[src/rtl/gfx_mixer_pkg.sv]
// Shared types and register-map constants for the graphics layer mixer.
// The collision accumulator is built only when GFX_MIXER_COLLISION_EN is defined.
package gfx_mixer_pkg;

  localparam int unsigned CTRL_PRIO_W     = 7;
  localparam int unsigned CTRL_FIELD_W    = 8;
  localparam int unsigned LAYER_CTRL_BASE = 0;

  localparam int unsigned CTRL_EN_BIT     = 0;
  localparam int unsigned CTRL_PRIO_LSB   = 1;
  localparam int unsigned CTRL_TRANSP_LSB = 8;
  localparam int unsigned CTRL_OFFSET_LSB = 16;

  // Fields sized for the widest legal configuration; unused upper bits stay zero.
  typedef struct packed {
    logic                    enable;
    logic [CTRL_PRIO_W-1:0]  prio;
    logic [CTRL_FIELD_W-1:0] transparent;
    logic [CTRL_FIELD_W-1:0] offset;
  } layer_ctrl_t;

  typedef struct packed {
    logic hsync;
    logic vsync;
    logic draw;
  } sync_t;

  function automatic int unsigned backdrop_addr(input int unsigned num_layers);
    return LAYER_CTRL_BASE + num_layers;
  endfunction

endpackage

[src/rtl/gfx_mixer_regs.sv]
// Double-buffered control registers: bus writes hit shadow copies, new_frame
// copies shadow to active so a frame never sees a half-updated configuration.
module gfx_mixer_regs
  import gfx_mixer_pkg::*;
#(
  parameter int unsigned NUM_LAYERS    = 4,
  parameter int unsigned PIXEL_BITS    = 8,
  parameter int unsigned PRIO_BITS     = 2,
  parameter int unsigned REG_ADDR_BITS = 4
) (
  input  logic                               clk,
  input  logic                               aresetn,
  input  logic                               new_frame,
  input  logic                               reg_wen,
  input  logic [REG_ADDR_BITS-1:0]           reg_addr,
  input  logic [31:0]                        reg_wdata,
  output layer_ctrl_t [NUM_LAYERS-1:0]       active_ctrl,
  output logic [PIXEL_BITS-1:0]              active_backdrop
);

  layer_ctrl_t [NUM_LAYERS-1:0] shadow_q, shadow_d;
  layer_ctrl_t [NUM_LAYERS-1:0] active_q, active_d;
  logic [PIXEL_BITS-1:0]        bd_shadow_q, bd_shadow_d;
  logic [PIXEL_BITS-1:0]        bd_active_q, bd_active_d;

  logic unused_wdata;
  assign unused_wdata = ^reg_wdata;

  function automatic layer_ctrl_t decode_ctrl(input logic [31:0] wdata);
    layer_ctrl_t c;
    c.enable      = wdata[CTRL_EN_BIT];
    c.prio        = CTRL_PRIO_W'(wdata[CTRL_PRIO_LSB +: PRIO_BITS]);
    c.transparent = CTRL_FIELD_W'(wdata[CTRL_TRANSP_LSB +: PIXEL_BITS]);
    c.offset      = CTRL_FIELD_W'(wdata[CTRL_OFFSET_LSB +: PIXEL_BITS]);
    return c;
  endfunction

  function automatic layer_ctrl_t reset_ctrl(input int unsigned idx);
    layer_ctrl_t c;
    c.enable      = 1'b1;
    c.prio        = CTRL_PRIO_W'(idx % (2 ** PRIO_BITS));
    c.transparent = '0;
    c.offset      = '0;
    return c;
  endfunction

  // Active copies take the pre-write shadow when a write coincides with new_frame.
  always_comb begin
    shadow_d    = shadow_q;
    bd_shadow_d = bd_shadow_q;
    if (reg_wen) begin
      for (int i = 0; i < int'(NUM_LAYERS); i++) begin
        if (reg_addr == REG_ADDR_BITS'(LAYER_CTRL_BASE + i)) begin
          shadow_d[i] = decode_ctrl(reg_wdata);
        end
      end
      if (reg_addr == REG_ADDR_BITS'(backdrop_addr(NUM_LAYERS))) begin
        bd_shadow_d = reg_wdata[PIXEL_BITS-1:0];
      end
    end
    active_d    = new_frame ? shadow_q : active_q;
    bd_active_d = new_frame ? bd_shadow_q : bd_active_q;
  end

  always_ff @(posedge clk) begin
    if (!aresetn) begin
      for (int i = 0; i < int'(NUM_LAYERS); i++) begin
        shadow_q[i] <= reset_ctrl(i);
        active_q[i] <= reset_ctrl(i);
      end
      bd_shadow_q <= '0;
      bd_active_q <= '0;
    end else begin
      shadow_q    <= shadow_d;
      active_q    <= active_d;
      bd_shadow_q <= bd_shadow_d;
      bd_active_q <= bd_active_d;
    end
  end

  assign active_ctrl     = active_q;
  assign active_backdrop = bd_active_q;

endmodule

[src/rtl/gfx_layer_mixer.sv]
// N-layer priority/transparency mixer producing a palette index with 3-cycle latency.
// Define GFX_MIXER_COLLISION_EN to build the per-frame collision accumulator.
module gfx_layer_mixer
  import gfx_mixer_pkg::*;
#(
  parameter int unsigned NUM_LAYERS    = 4,
  parameter int unsigned PIXEL_BITS    = 8,
  parameter int unsigned PRIO_BITS     = 2,
  parameter int unsigned REG_ADDR_BITS = 4
) (
  input  logic                             clk,
  input  logic                             aresetn,
  input  logic [NUM_LAYERS*PIXEL_BITS-1:0] layer_pixels,
  input  logic                             hsync_in,
  input  logic                             vsync_in,
  input  logic                             draw_in,
  input  logic                             new_frame,
  input  logic                             reg_wen,
  input  logic [REG_ADDR_BITS-1:0]         reg_addr,
  input  logic [31:0]                      reg_wdata,
  output logic [PIXEL_BITS-1:0]            pixel_out,
  output logic                             hsync_out,
  output logic                             vsync_out,
  output logic                             draw_out,
  output logic [NUM_LAYERS-1:0]            collision_flags
);

  layer_ctrl_t [NUM_LAYERS-1:0] active_ctrl;
  logic [PIXEL_BITS-1:0]        active_backdrop;

  gfx_mixer_regs #(
    .NUM_LAYERS    (NUM_LAYERS),
    .PIXEL_BITS    (PIXEL_BITS),
    .PRIO_BITS     (PRIO_BITS),
    .REG_ADDR_BITS (REG_ADDR_BITS)
  ) u_regs (
    .clk             (clk),
    .aresetn         (aresetn),
    .new_frame       (new_frame),
    .reg_wen         (reg_wen),
    .reg_addr        (reg_addr),
    .reg_wdata       (reg_wdata),
    .active_ctrl     (active_ctrl),
    .active_backdrop (active_backdrop)
  );

  logic [NUM_LAYERS-1:0]                  s1_mask_q, s1_mask_d;
  logic [NUM_LAYERS-1:0][PIXEL_BITS-1:0]  s1_idx_q, s1_idx_d;
  logic [NUM_LAYERS-1:0][CTRL_PRIO_W-1:0] s1_prio_q, s1_prio_d;
  logic [PIXEL_BITS-1:0]                  s1_bd_q, s1_bd_d;
  sync_t                                  s1_sync_q, s1_sync_d;
  logic [PIXEL_BITS-1:0]                  s2_pix_q, s2_pix_d;
  sync_t                                  s2_sync_q, s2_sync_d;
  logic [PIXEL_BITS-1:0]                  out_pix_q, out_pix_d;
  sync_t                                  out_sync_q, out_sync_d;
  logic                                   sel_found;
  logic [CTRL_PRIO_W-1:0]                 sel_prio;

  // S1: opacity and offset-adjusted index per layer, sampled with the active config.
  always_comb begin
    s1_mask_d = '0;
    s1_idx_d  = '0;
    s1_prio_d = '0;
    for (int i = 0; i < int'(NUM_LAYERS); i++) begin
      s1_mask_d[i] = active_ctrl[i].enable &&
                     (CTRL_FIELD_W'(layer_pixels[i*PIXEL_BITS +: PIXEL_BITS]) !=
                      active_ctrl[i].transparent);
      s1_idx_d[i]  = PIXEL_BITS'(CTRL_FIELD_W'(layer_pixels[i*PIXEL_BITS +: PIXEL_BITS]) +
                                 active_ctrl[i].offset);
      s1_prio_d[i] = active_ctrl[i].prio;
    end
    s1_bd_d   = active_backdrop;
    s1_sync_d = '{hsync: hsync_in, vsync: vsync_in, draw: draw_in};
  end

  // S2: strict less-than scan from layer 0 so ties go to the lower index.
  always_comb begin
    s2_pix_d  = s1_bd_q;
    sel_found = 1'b0;
    sel_prio  = '0;
    for (int i = 0; i < int'(NUM_LAYERS); i++) begin
      if (s1_mask_q[i] && (!sel_found || (s1_prio_q[i] < sel_prio))) begin
        sel_found = 1'b1;
        sel_prio  = s1_prio_q[i];
        s2_pix_d  = s1_idx_q[i];
      end
    end
    s2_sync_d = s1_sync_q;
  end

  // S3: blanking.
  always_comb begin
    out_pix_d  = s2_sync_q.draw ? s2_pix_q : '0;
    out_sync_d = s2_sync_q;
  end

  always_ff @(posedge clk) begin
    if (!aresetn) begin
      s1_mask_q  <= '0;
      s1_idx_q   <= '0;
      s1_prio_q  <= '0;
      s1_bd_q    <= '0;
      s1_sync_q  <= '0;
      s2_pix_q   <= '0;
      s2_sync_q  <= '0;
      out_pix_q  <= '0;
      out_sync_q <= '0;
    end else begin
      s1_mask_q  <= s1_mask_d;
      s1_idx_q   <= s1_idx_d;
      s1_prio_q  <= s1_prio_d;
      s1_bd_q    <= s1_bd_d;
      s1_sync_q  <= s1_sync_d;
      s2_pix_q   <= s2_pix_d;
      s2_sync_q  <= s2_sync_d;
      out_pix_q  <= out_pix_d;
      out_sync_q <= out_sync_d;
    end
  end

  assign pixel_out = out_pix_q;
  assign hsync_out = out_sync_q.hsync;
  assign vsync_out = out_sync_q.vsync;
  assign draw_out  = out_sync_q.draw;

`ifdef GFX_MIXER_COLLISION_EN
  logic [NUM_LAYERS-1:0] acc_q, acc_d;
  logic [NUM_LAYERS-1:0] coll_q, coll_d;
  logic                  multi_c;

  // A collision on the new_frame cycle lands in the freshly cleared accumulator.
  always_comb begin
    multi_c = (s1_mask_q & (s1_mask_q - NUM_LAYERS'(1))) != '0;
    acc_d   = new_frame ? '0 : acc_q;
    if (s1_sync_q.draw && multi_c) begin
      acc_d = acc_d | s1_mask_q;
    end
    coll_d  = new_frame ? acc_q : coll_q;
  end

  always_ff @(posedge clk) begin
    if (!aresetn) begin
      acc_q  <= '0;
      coll_q <= '0;
    end else begin
      acc_q  <= acc_d;
      coll_q <= coll_d;
    end
  end

  assign collision_flags = coll_q;
`else
  assign collision_flags = '0;
`endif

endmodule

[config.mk]
export PLATFORM = asap7
export DESIGN_NAME = gfx_layer_mixer
export DESIGN_NICKNAME = d
export VERILOG_FILES = /design/src/rtl/gfx_mixer_pkg.sv /design/src/rtl/gfx_mixer_regs.sv /design/src/rtl/gfx_layer_mixer.sv
export SDC_FILE = /design/constraint.sdc
export NUM_CORES = 1
export LEC_CHECK = 0
export ABC_CLOCK_PERIOD_IN_PS = 580
export BUFFER_PORTS_ARGS = -buffer_cell BUFx4_ASAP7_75t_R
export CAP_MARGIN = 20
export CORE_UTILIZATION = 50
export CORNER = BC
export CTS_CLUSTER_SIZE = 10
export DETAILED_ROUTE_END_ITERATION = 10
export PLACE_DENSITY = 0.77
export SYNTH_ARGS = -nofsm -noshare
export SYNTH_HDL_FRONTEND = slang
export SYNTH_HIERARCHICAL = 1
export SYNTH_MINIMUM_KEEP_SIZE = 0
export SYNTH_SLANG_ARGS = --single-unit
[constraint.sdc]
# times in ps, capacitances in fF
create_clock -name clk -period 580 [get_ports clk]
set_clock_uncertainty 10 [all_clocks]
set_input_delay 116 -clock clk [delete_from_list [all_inputs] [get_ports clk]]
set_output_delay 116 -clock clk [all_outputs]
set_load 2 [all_outputs]
== Yosys cells after proc, flatten, opt, wreduce, memory -nomap -nowiden ==
Cells that the tools add are included.
Word-level totals
  register bits: 245
  input bits: 75
  output and inout port bits: 15
  word-level logic and storage cells: 100
Cells by class
  $add $sub $neg: 4
  $lt $le $gt $ge: 3
  equality and inequality tests: 8
  mux-type cells: 10
  reduce and logical (&&, ||, !) cells: 20
Operators by type and width (number)
  adder 8 bit: 4
  2-to-1 mux 8 bit: 4
  != test 8 bit: 4
  less-than comparator 2 x 7 -> 1 bit: 3
  2-to-1 mux 7 bit: 2
  AND reduction 2 bit: 6
  == test 4 x 2 -> 1 bit (second input constant): 2
  logical AND 1 bit: 7
  == test 4 x 1 -> 1 bit (second input constant): 1
  == test 4 x 3 -> 1 bit (second input constant): 1
  logical NOT 4 bit: 1
  logical NOT 1 bit: 3
  logical OR 1 bit: 3
  2-to-1 mux 1 bit: 3
  2-to-1 mux 2 bit: 1

== Longest topological paths before layout ==
  depth in word-level cells: 13
  gate-level depth with buffers: 16
  mapped depth without buffers: 15

== By module ==
The synthesis kept the hierarchy.
By module, submodules not included
  gfx_mixer_regs: instances 1, cells each 693, area an instance 95.105 sq um, seq. area each 48.989 sq um
  gfx_layer_mixer: instances 1, cells each 577, area an instance 75.247 sq um, seq. area each 28.285 sq um

== Worst setup path after synthesis ==
No wires, ideal clock.
  path kind: reg-to-reg
  start: reg s1_mask_q[0]
  end: reg s2_pix_q[0]
  library setup time: 15.1 ps
  data arrival time: 365.4 ps
  data required time: 554.9 ps
  setup slack: 189.5 ps
  cell stages (with the launch flop): 16
  buffers on the path: 3
  period minus slack after synthesis: 390.5 ps
  path through: DFFHQNx1 -> BUFx3 -> OA21x2 -> NOR2x1 -> AO21x1 -> BUFx2 -> AO21x1 -> NAND2x1 -> XNOR2x2 -> OR4x1 -> BUFx6f -> AO221x1 -> OA211x2 -> OA221x2 -> OAI21x1 -> AO21x2
On the way
  cells in the longest elaborated chain, start to end: 13
  elaborated cells between the ends (all ways): 22
  classes of those cells: 3 x order compare; 10 x mux; 9 x reduce/logical
RTL lines
  from (decl): RTL line gfx_layer_mixer.sv:47  | logic [NUM_LAYERS-1:0] s1_mask_q, s1_mask_d;
  from (signal assigned): RTL line gfx_layer_mixer.sv:109  | s1_mask_q <= s1_mask_d;
  2-to-1 mux 2 bit / 2-to-1 mux 1 bit (equally long branches): RTL line gfx_layer_mixer.sv:82  | if (s1_mask_q[i] && (!sel_found || (s1_prio_q[i] < sel_prio))) begin
  less-than comparator 2 x 7 -> 1 bit / logical NOT 1 bit (equally long branches): RTL line gfx_layer_mixer.sv:82
  logical OR 1 bit: RTL line gfx_layer_mixer.sv:82
  logical AND 1 bit: RTL line gfx_layer_mixer.sv:82
  2-to-1 mux 7 bit / 2-to-1 mux 1 bit (equally long branches): RTL line gfx_layer_mixer.sv:82
  less-than comparator 2 x 7 -> 1 bit / logical NOT 1 bit (equally long branches): RTL line gfx_layer_mixer.sv:82
  logical OR 1 bit: RTL line gfx_layer_mixer.sv:82
  logical AND 1 bit: RTL line gfx_layer_mixer.sv:82
  2-to-1 mux 7 bit / 2-to-1 mux 1 bit (equally long branches): RTL line gfx_layer_mixer.sv:82
  less-than comparator 2 x 7 -> 1 bit / logical NOT 1 bit (equally long branches): RTL line gfx_layer_mixer.sv:82
  logical OR 1 bit: RTL line gfx_layer_mixer.sv:82
  logical AND 1 bit: RTL line gfx_layer_mixer.sv:82
  2-to-1 mux 8 bit (*): RTL line gfx_layer_mixer.sv:82
  to (signal assigned): RTL line gfx_layer_mixer.sv:114  | s2_pix_q <= s2_pix_d;
  to (decl): RTL line gfx_layer_mixer.sv:52  | logic [PIXEL_BITS-1:0] s2_pix_q, s2_pix_d;
Mark *: on every way between the ends. The rest lies on a longest branch, timed or not.
A chain may end at the register's enable or synchronous reset.

== Worst setup path in the final report ==
  start: reg s1_mask_q[0]
  end: reg s2_pix_q[4]
The elaborated chain is that of the path after synthesis.

==> impl_metrics.json <==
{
  "synth-seq-cells": 265,
  "syn_area_um2": 170,
  "r2r_start": "s1_mask_q[0]$_SDFF_PN0_",
  "vias_per_cell": 6.99,
  "grt_start_max_net_pins": 103,
  "synth_top_area_share_pct": 45.4,
  "arrival_ps": 538,
  "ys_seq_area_share_pct": 45.4,
  "cts_setup_buffers": 0,
  "drive_above_1_share_pct": 37.1,
  "cts_sinks": 265,
  "coreArea_um2": 338,
  "nets": 1409,
  "ys_async_sr_fraction_pct": 0,
  "synthTopCellsByArea": "DFFHQNx1 (45%), OA211x2 (12%), NAND2x1 (9.0%), AND2x2 (5.5%), INVx1 (5.4%)",
  "worstSetupStartpointType": "flip-flop",
  "yosys.cell_types.count": 42,
  "synth_ff_type": "DFFHQNx1",
  "syn2layout_area_growth_pct": 6.88,
  "netlist_instances": 1270,
  "drt-wirelength-per-cell_um": 1.98,
  "ys_top_cells_by_count": "DFFHQNx1 (265), INVx1 (212), OA211x2 (179), NAND2x1 (175), AND2x2 (107)",
  "die_w_um": 20.5,
  "placed_cells_incl_taps": 1413,
  "num_antenna_cells": 0,
  "num_rows": 68,
  "die_area_um2": 419,
  "ant_nets": 0,
  "worst-r2r-setup-slack_ps": 100,
  "min_to": "pixel_out[1]$_SDFF_PN0_",
  "r2r_end": "s2_pix_q[4]$_SDFF_PN0_",
  "finalCriticalPeriod_ps": 480,
  "synth_warnings": 33,
  "cts_resized": 0,
  "slew_headroom_pct": 23.9,
  "hp-start": "s2_pix_q[1]$_SDFF_PN0_",
  "r2r_cells": 14,
  "multi_input_area_um2": 75.4,
  "holdPathStages": 1,
  "vias": 10100,
  "dr_wl_m4_um": 250,
  "wl_m2_um": 1210,
  "crit_path_max_fanout": 20,
  "routed_wl_um": 2870,
  "period_share_pct": 82.8,
  "worstSetupPathType": "reg2reg",
  "postCtsHoldBufs": 0,
  "cts_buffer_depth": 3,
  "drc": 0,
  "clkTransAtPathRegs_ps": 12,
  "grt.total_usage_pct": 8.27,
  "setup_viol": 0,
  "hold_path_class": "reg2reg",
  "tns_ps": 0,
  "grt_pass1_wl_um": 4490,
  "cp.required_ps": 638,
  "wl_m3_um": 1320,
  "cts_buffers": 31,
  "rsz0062_at_grt": "false",
  "end_kind": "flip-flop",
  "cts_tree": "done",
  "dp_hpwl_um": 2010,
  "cts-root-buf": "BUFx4",
  "max-vdd-ir-drop_mv": 2.02,
  "synth_top_area_cell": "DFFHQNx1",
  "ios": 90,
  "p_per_area_nw_per_um2": 7950,
  "p_leak_nw": 117,
  "htree_num_levels": 1,
  "regArea_um2": 77.3,
  "drt_iter0_drc": 321,
  "clock.fmax_ghz": 2.08,
  "syn_avg_cell_area_um2": 0.134,
  "grt.overflow.total": 0,
  "status": "finished clean",
  "die_h_um": 20.5,
  "power.total_w": 0.00145,
  "max_slew.worst_pin.slew_ps": 243,
  "portBuffers": 77,
  "final-instance-count-excl-fill": 1450,
  "first_global_vias": 9205,
  "dr.pass1.iters": 7,
  "maxCapViolCount": 0,
  "clock_latency_ps": 77,
  "hold_viol": 0,
  "start_util_pct": 50.4,
  "yosysMostFrequentCell": "DFFHQNx1",
  "maxSlewViolCount": 0,
  "fillers": 1600,
  "routabilityCongestion": 0.580
}
report_power, final:
part | total [W] | switching, W | internal (W)
Combinational | 0.000216 | 0.000101 | 0.000114
Clock | 0.000484 | 0.000229 | 0.000255
Sequential | 0.000748 | 0.0000173 | 0.000731
Total | 0.00145 | 0.000347 | 0.00110
per-layer routing:
metal	global-route usage (%)	part of all wire [%]
M2	21.1	42
M6	0	0
M4	2.03	8.7
M5	1.82	3.0
M3	15.5	46
M7	0	0.035
final cells by class:
cell class                      count  share of cell area, %
Tie cell                           24                  0.577
Multi-Input combinational cell    689                   41.4
Timing Repair Buffer               85                   4.86
Sequential cell                   265                   42.4
Clock buffer                       35                   3.13
Tap cell                          136                   2.18
Clock inverter                      2                  0.240
Inverter                          214                   5.16
logic make-up after synthesis:
logic type	synth area share, %
fa+ha+maj	3.18
flops	45.4
xor+xnor	4.24
compound gates	18.4
simple gates	18.4
buf+inv	10.3
other cells	0.0514
metrics by stage:
step	worst slack (ps)	util [%]	cell area (um^2)	hold WS [ps]
final	99.5	53.9	182	21.5
after global routing	86.4	53.9	182	22.3
after CTS	101	53.9	182	21.5
after detailed placement	97.9	52.0	176	23.1
after global placement	105	52.0	176	23.0
after floorplan	190	-	171	22.8
worst max-delay path, stage by stage (launching register included):
cell,delay (ps)
DFFHQNx1,66
INVx2,40
AO21x1,29
AO22x1,24
AO21x1,35
AND2x2,33
AND3x1,16
OR5x1,30
OR4x1,40
BUFx3,28
AND3x1,16
AO21x1,20
OA221x2,37
OAI21x1,24
AO21x2,19
cells in the final DEF, fill, tap and decap left out, types with 3 or more instances in the layout:
| cell type | count |
|---|---|
| AOI21x1 | 6 |
| AO21x2 | 8 |
| OA21x2 | 3 |
| INVx1 | 212 |
| OR4x1 | 8 |
| AND3x1 | 17 |
| AO22x1 | 4 |
| FAx1 | 24 |
| OR2x2 | 9 |
| XNOR2x2 | 9 |
| BUFx8 | 28 |
| OR3x1 | 9 |
| AO221x1 | 13 |
| TIELOx1 | 24 |
| NAND2x1 | 175 |
| OR5x1 | 8 |
| OAI21x1 | 6 |
| AND2x2 | 107 |
| AO21x1 | 29 |
| OA211x2 | 179 |
| DFFHQNx1 | 265 |
| BUFx4 | 80 |
| MAJx2 | 4 |
| BUFx3 | 5 |
| XOR2x2 | 36 |
| AOI221x1 | 3 |
| NOR2x1 | 14 |
flip-flops by register name, indices dropped and copies added, names as in the netlist:
signal,count
vsync_out,1
draw_out,1
u_regs/bd_shadow_q,8
s1_prio_q,28
u_regs/active_backdrop,8
s1_idx_q,32
s1_mask_q,4
s2_pix_q,8
hsync_out,1
u_regs/active_ctrl,76
s1_bd_q,8
out_sync_d,3
u_regs/shadow_q,76
s1_sync_q,3
pixel_out,8
worst max path at each step:
stage	startpoint	to	slack, ps	depth (start not counted)
floorplan	s1_mask_q[0]$_SDFF_PN0_	s2_pix_q[0]$_SDFF_PN0_	190	15
global placement	s1_mask_q[0]$_SDFF_PN0_	s2_pix_q[5]$_SDFF_PN0_	105	14
detailed placement	s1_mask_q[0]$_SDFF_PN0_	s2_pix_q[4]$_SDFF_PN0_	98	14
CTS	s1_mask_q[0]$_SDFF_PN0_	s2_pix_q[4]$_SDFF_PN0_	101	14
global route	s1_mask_q[0]$_SDFF_PN0_	s2_pix_q[2]$_SDFF_PN0_	86	14
finish	s1_mask_q[0]$_SDFF_PN0_	s2_pix_q[4]$_SDFF_PN0_	100	14
Power figures use the tool's default switching activity.
